[src/rtl/full_adder_unit_if.sv]
// Operand/result bundle for full_adder_unit.
//   master : drives in_valid, a, b, c; observes sum, cout, ovf, out_valid
//   slave  : the adder side; samples operands and drives the registered result
interface full_adder_unit_if #(
  parameter int unsigned WIDTH = 1
);
  logic             in_valid;
  logic [WIDTH-1:0] a;
  logic [WIDTH-1:0] b;
  logic             c;
  logic [WIDTH-1:0] sum;
  logic             cout;
  logic             ovf;
  logic             out_valid;

  modport master (
    output in_valid, a, b, c,
    input  sum, cout, ovf, out_valid
  );

  modport slave (
    input  in_valid, a, b, c,
    output sum, cout, ovf, out_valid
  );
endinterface

[src/rtl/full_adder_unit.sv]
// Registered ripple-carry adder built from 1-bit full-adder cells.
// {cout, sum} = a + b + c, with ovf flagging two's-complement overflow
// (carry into MSB XOR carry out of MSB). One cycle of latency; a result
// is produced for every cycle in_valid is high, with no backpressure.
// Ports:
//   clk  : rising-edge clock
//   rst  : synchronous, active-high reset (priority over in_valid)
//   bus  : slave side of full_adder_unit_if (operands in, registered result out)
module full_adder_unit #(
  parameter int unsigned WIDTH = 1
) (
  input logic               clk,
  input logic               rst,
  full_adder_unit_if.slave  bus
);

  logic [WIDTH-1:0] sum_q,  sum_d;
  logic             cout_q, cout_d;
  logic             ovf_q,  ovf_d;
  logic             out_valid_q, out_valid_d;

  // k[i] is the carry into cell i; k[WIDTH] is the carry out of the MSB cell.
  logic [WIDTH:0]   k;
  logic [WIDTH-1:0] s;

  always_comb begin
    k    = '0;
    s    = '0;
    k[0] = bus.c;
    for (int i = 0; i < WIDTH; i++) begin
      s[i]   = bus.a[i] ^ bus.b[i] ^ k[i];
      k[i+1] = (bus.a[i] & bus.b[i]) | (bus.a[i] & k[i]) | (bus.b[i] & k[i]);
    end
  end

  // Hold on idle cycles; selecting the old value keeps don't-care operands
  // out of the result registers.
  always_comb begin
    sum_d       = sum_q;
    cout_d      = cout_q;
    ovf_d       = ovf_q;
    out_valid_d = bus.in_valid;
    if (bus.in_valid) begin
      sum_d  = s;
      cout_d = k[WIDTH];
      ovf_d  = k[WIDTH-1] ^ k[WIDTH];
    end
  end

  always_ff @(posedge clk) begin
    if (rst) begin
      sum_q       <= '0;
      cout_q      <= 1'b0;
      ovf_q       <= 1'b0;
      out_valid_q <= 1'b0;
    end else begin
      sum_q       <= sum_d;
      cout_q      <= cout_d;
      ovf_q       <= ovf_d;
      out_valid_q <= out_valid_d;
    end
  end

  assign bus.sum       = sum_q;
  assign bus.cout      = cout_q;
  assign bus.ovf       = ovf_q;
  assign bus.out_valid = out_valid_q;

endmodule

[src/flat_wrapper.sv]
// flat-port wrapper written by rule: the top's interface ports become plain ports
module full_adder_unit_flat 
#(
  parameter int unsigned WIDTH = 1
)
  (clk, rst, bus_in_valid, bus_a, bus_b, bus_c, bus_sum, bus_cout, bus_ovf, bus_out_valid);
  full_adder_unit_if #(.WIDTH(WIDTH)) bus_i ();
  input logic clk;
  input logic rst;
  input wire logic [$bits(bus_i.in_valid)-1:0] bus_in_valid;
  input wire logic [$bits(bus_i.a)-1:0] bus_a;
  input wire logic [$bits(bus_i.b)-1:0] bus_b;
  input wire logic [$bits(bus_i.c)-1:0] bus_c;
  output wire logic [$bits(bus_i.sum)-1:0] bus_sum;
  output wire logic [$bits(bus_i.cout)-1:0] bus_cout;
  output wire logic [$bits(bus_i.ovf)-1:0] bus_ovf;
  output wire logic [$bits(bus_i.out_valid)-1:0] bus_out_valid;
  assign bus_i.in_valid = bus_in_valid;
  assign bus_i.a = bus_a;
  assign bus_i.b = bus_b;
  assign bus_i.c = bus_c;
  assign bus_sum = bus_i.sum;
  assign bus_cout = bus_i.cout;
  assign bus_ovf = bus_i.ovf;
  assign bus_out_valid = bus_i.out_valid;
  full_adder_unit #(.WIDTH(WIDTH)) u_core (.clk(clk), .rst(rst), .bus(bus_i));
endmodule
[config.mk]
export PLATFORM = asap7
export DESIGN_NAME = full_adder_unit_flat
export DESIGN_NICKNAME = d
export VERILOG_FILES = /design/src/rtl/full_adder_unit_if.sv /design/src/rtl/full_adder_unit.sv /design/src/flat_wrapper.sv
export SDC_FILE = /design/constraint.sdc
export NUM_CORES = 1
export LEC_CHECK = 0
export BUFFER_PORTS_ARGS = -buffer_cell BUFx2_ASAP7_75t_R
export CAP_MARGIN = 25
export CORE_AREA = 1.2 1.2 5.3 5.5
export CORNER = BC
export DETAILED_ROUTE_END_ITERATION = 6
export DIE_AREA = 0 0 6.5 6.7
export PLACE_DENSITY = 0.42
export SYNTH_ARGS = -nofsm -noshare
export SYNTH_HDL_FRONTEND = slang
export SYNTH_SLANG_ARGS = --single-unit
[constraint.sdc]
# times in ps, capacitances in fF
create_clock -name clk -period 200 [get_ports clk]
set_input_delay 30 -clock clk [delete_from_list [all_inputs] [get_ports clk]]
set_output_delay 30 -clock clk [all_outputs]
set_load 0.5 [all_outputs]
# --- Word level (Yosys, flattened, before mapping) ---
# Cells that the tools add are included.
word_totals:
  ff_bits: 4
  input_bits: 6
  out_inout_bits: 4
  wordCells: 12
classes:
  bitwise: 8
ops:
  columns: ["op", "n"]
  rows:
  - ["$and 1x1->1", 3]
  - ["$xor 1x1->1", 3]
  - ["$or 1x1->1", 2]

# --- Longest topological paths before layout ---
depth:
  depth_word: 4
  mapped_depth: 3

# --- Least setup slack after synthesis ---
# Ideal clock, no wire load.
synth_path:
  path_type: "input-to-reg"
  start: "input bus_c"
  end: "register u_core.sum_q (netlist: u_core.bus.sum)"
  setup_time_ps: 15.2
  arrival_time_ps: 89.0
  required_time_ps: 184.8
  slack_ps: 95.8
  cell_stages: 3
  cell_sequence: "FAx1 NAND2x1 OA211x2"
synth_between:
  elab_chain_len: 1
synth_rtl:
  columns: ["element", "line_no", "text"]
  rows:
  - ["start, declared", "flat_wrapper.sv:13", "input wire logic [$bits(bus_i.c)-1:0] bus_c;"]
  - ["$xor 1x1->1", "full_adder_unit.sv:31", "s[i] = bus.a[i] ^ bus.b[i] ^ k[i];"]
  - ["end signal, assigned", "full_adder_unit.sv:57", "sum_q <= sum_d;"]
  - ["end, declared", "full_adder_unit.sv:17", "logic [WIDTH-1:0] sum_q, sum_d;"]
# No other way between the ends.
# A chain may end at the register's enable or synchronous reset.

# --- Worst setup path after layout ---
layout_path:
  start: "register u_core.ovf_q (netlist: u_core.bus.ovf)"
  end: "output bus_ovf"
layout_lines:
  columns: ["element", "line_no", "text"]
  rows:
  - ["start, declared", "full_adder_unit.sv:19", "logic ovf_q, ovf_d;"]
  - ["start signal, assigned", "full_adder_unit.sv:59", "ovf_q <= ovf_d;"]
  - ["end, declared", "flat_wrapper.sv:16", "output wire logic [$bits(bus_i.ovf)-1:0] bus_ovf;"]
# No word-level cell between the ends.

==> impl_metrics.py <==
metrics = {
    "outcome": {
        "status": "complete, no violations",
    },
    "routing": {
        "detail_route.wl_per_cell_um": 0.797,
        "drtAntennaViolNets": 0,
        "drcViolationCount": 0,
        "vias_per_cell": 3.39,
        "vias": 217,
        "routed_wl_um": 51,
        "dr.pass1.iters": 1,
        "drt_iter0_drc": 0,
    },
    "floorplanning": {
        "die_w_um": 6.50,
        "die_area_um2": 43.6,
        "coreArea_um2": 16.4,
        "dieHeight_um": 6.70,
        "io_pins": 10,
        "initial_core_util_pct": 18.3,
        "rows": 15,
    },
    "layout": {
        "layout.nets": 43,
        "area.sequential_um2": 1.17,
        "drive_gt1_share_pct": 52.9,
        "nFillCells": 90,
        "multi_input_comb_area_um2": 1.34,
        "n_antenna_cell": 0,
        "fin_util_pct": 28.1,
        "area_growth_pct": 53.4,
        "final_common_cell": "BUFx2",
        "fin_area_um2": 4.61,
        "most-common-layout-cells": "BUFx2 (12), INVx1 (8), OA211x2 (4), DFFHQNx1 (4), NAND2x1 (2)",
    },
    "place": {
        "dp_hpwl_um": 46.8,
        "gp_congestion": 0.445,
        "placed_cell_area_um2": 4.39,
        "numPortBuffers": 9,
    },
    "power": {
        "p_total_uw": 81.1,
        "power.density_nw_per_um2": 17600,
        "ir_drop_mv": 2.63,
        "p_leak_nw": 2.17,
    },
    "min_path": {
        "min_to": "u_core.bus.out_valid",
        "holdCritPathClass": "in -> reg",
        "min_path_cells": 3,
        "hold_path_startpoint": "rst",
    },
    "logic_synthesis": {
        "netlist_instances": 23,
        "syn_area_um2": 3.00,
        "synth_nets": 30,
        "ys_ff_latch": 4,
        "yosysUniqueCellTypes": 9,
        "synth_warnings": 1,
        "syn_avg_cell_area_um2": 0.131,
        "yosysSeqAreaShare_pct": 38.8,
    },
    "sta": {
        "finalSetupViolCount": 0,
        "max_slew_margin_pct": 90.2,
        "hold_viol": 0,
        "whs_ps": 28.4,
        "skew_ps": 0,
        "period_needed_ps": 113,
        "worst_pin_slew_ps": 31.4,
        "slew_viol_final": 0,
        "setup_tns_ps": 0,
        "fmax_mhz": 8850,
        "period_share_pct": 56.5,
        "rsz0062_at_grt": "no",
    },
    "critical_path": {
        "critPathRequiredTime_ps": 170,
        "worstPathMaxFanout": 2,
        "r2r-end": "u_core.bus.ovf",
        "path_class": "reg -> out",
        "cp_slowest_stage_delay_ps": 34,
        "crit_slowest_cell": "DFFHQNx1",
        "ff2ff_path_depth": 3,
        "crit_path_end_kind": "primary output",
        "cp.arrival_ps": 83,
        "path_cells": "INVx1 > BUFx2",
        "r2r_start": "u_core.bus.ovf",
        "ff2ff_setup_slack_ps": 124,
        "crit_path_start_kind": "flip-flop",
    },
    "clock_network": {
        "cts.hold.buffers_added": 0,
        "cts_buffers": 3,
        "cts.sinks": 4,
        "cts_tree": "done",
        "post-cts-setup-buffers": 0,
        "h-tree-depth": 1,
        "root_buffer": "BUFx2",
        "clk_latency_ps": 25,
        "clk_path_buf_depth": 2,
        "ctsResizeCount": 0,
        "path_clk_slew_ps": 7,
    },
    "flow_run": {
        "drv_cap": 0,
    },
    "global_route": {
        "grt.total_usage_pct": 1.83,
        "grt_first_pass_wirelength_um": 87,
        "overflow": 0,
        "grt_max_degree": 9,
        "grt_pass1_vias": 224,
    },
}
==> state kept, by name (all words and copies together) (netlist names) <==
signal / count
u_core.bus.cout: 1
u_core.bus.out_valid: 1
u_core.bus.ovf: 1
u_core.bus.sum: 1
==> critical path: cells and delay by family, from the launching register on <==
| kind | cells | cell delay (ps) |
|---|---|---|
| buffers and inverters | 2 | 24 |
| DFF | 1 | 34 |
==> worst max-delay path by stage <==
stage	start	end	slack, ps	cells after the start
2_1_floorplan	bus_c	u_core.bus.sum	96	3
3_3_place_gp	bus_c	u_core.bus.sum	74	4
3_5_place_dp	bus_b	u_core.bus.sum	75	4
4_1_cts	u_core.bus.ovf	bus_ovf	86	2
5_1_grt	u_core.bus.ovf	bus_ovf	83	2
6_report	u_core.bus.ovf	bus_ovf	87	2
==> synth_stat cells <==
library cell  instances  area (um^2)
NOR3x2                1        0.292
FAx1                  1        0.204
AND2x2                1       0.0875
DFFHQNx1              4         1.17
NAND2x1               2        0.175
OA211x2               4        0.467
INVx1                 8        0.350
BUFx6f                1        0.146
OAI21x1               1        0.117
==> power breakdown <==
group / switching [mW] / total (mW) / internal, mW / leakage [nW]
registers: 0.000580 / 0.0334 / 0.0328 / 0.641
clock network: 0.0114 / 0.0311 / 0.0197 / 0.130
logic: 0.00807 / 0.0166 / 0.00849 / 1.40
==> area by class of cell <==
cell class / count / share of cell area (%)
Multi-Input combinational cell: 10 / 29.1
Inverter: 8 / 7.59
Sequential cell: 4 / 25.3
Timing Repair Buffer: 9 / 14.2
Tap cell: 30 / 19.0
Clock buffer: 3 / 4.75
==> per-layer routing <==
layer,vias to the layer above,GRT usage (%),wire length (um)
M4,9,0.970,4
M2,104,2.22,13
M7,-,0,0
M1,90,-,-
M5,0,2.88,9
M3,14,3.28,24
M6,0,0,0
==> logic make-up (layout without fill, tap and decap cells) <==
logic type,after synthesis,count (layout),synth area share (%)
buf+inv,9,20,16.5
fa+ha+maj,1,1,6.80
compound gates,5,5,19.4
simple gates,4,4,18.4
flops,4,4,38.8
==> through the flow <==
stage | setup WS [ps] | cells
6_report | 87.0 | 64
5_1_grt | 83.3 | 64
4_1_cts | 86.2 | 64
3_5_place_dp | 75.2 | 61
3_3_place_gp | 73.7 | 61
2_1_floorplan | 95.8 | 23
Note: power is estimated with default switching activity, not from simulation.
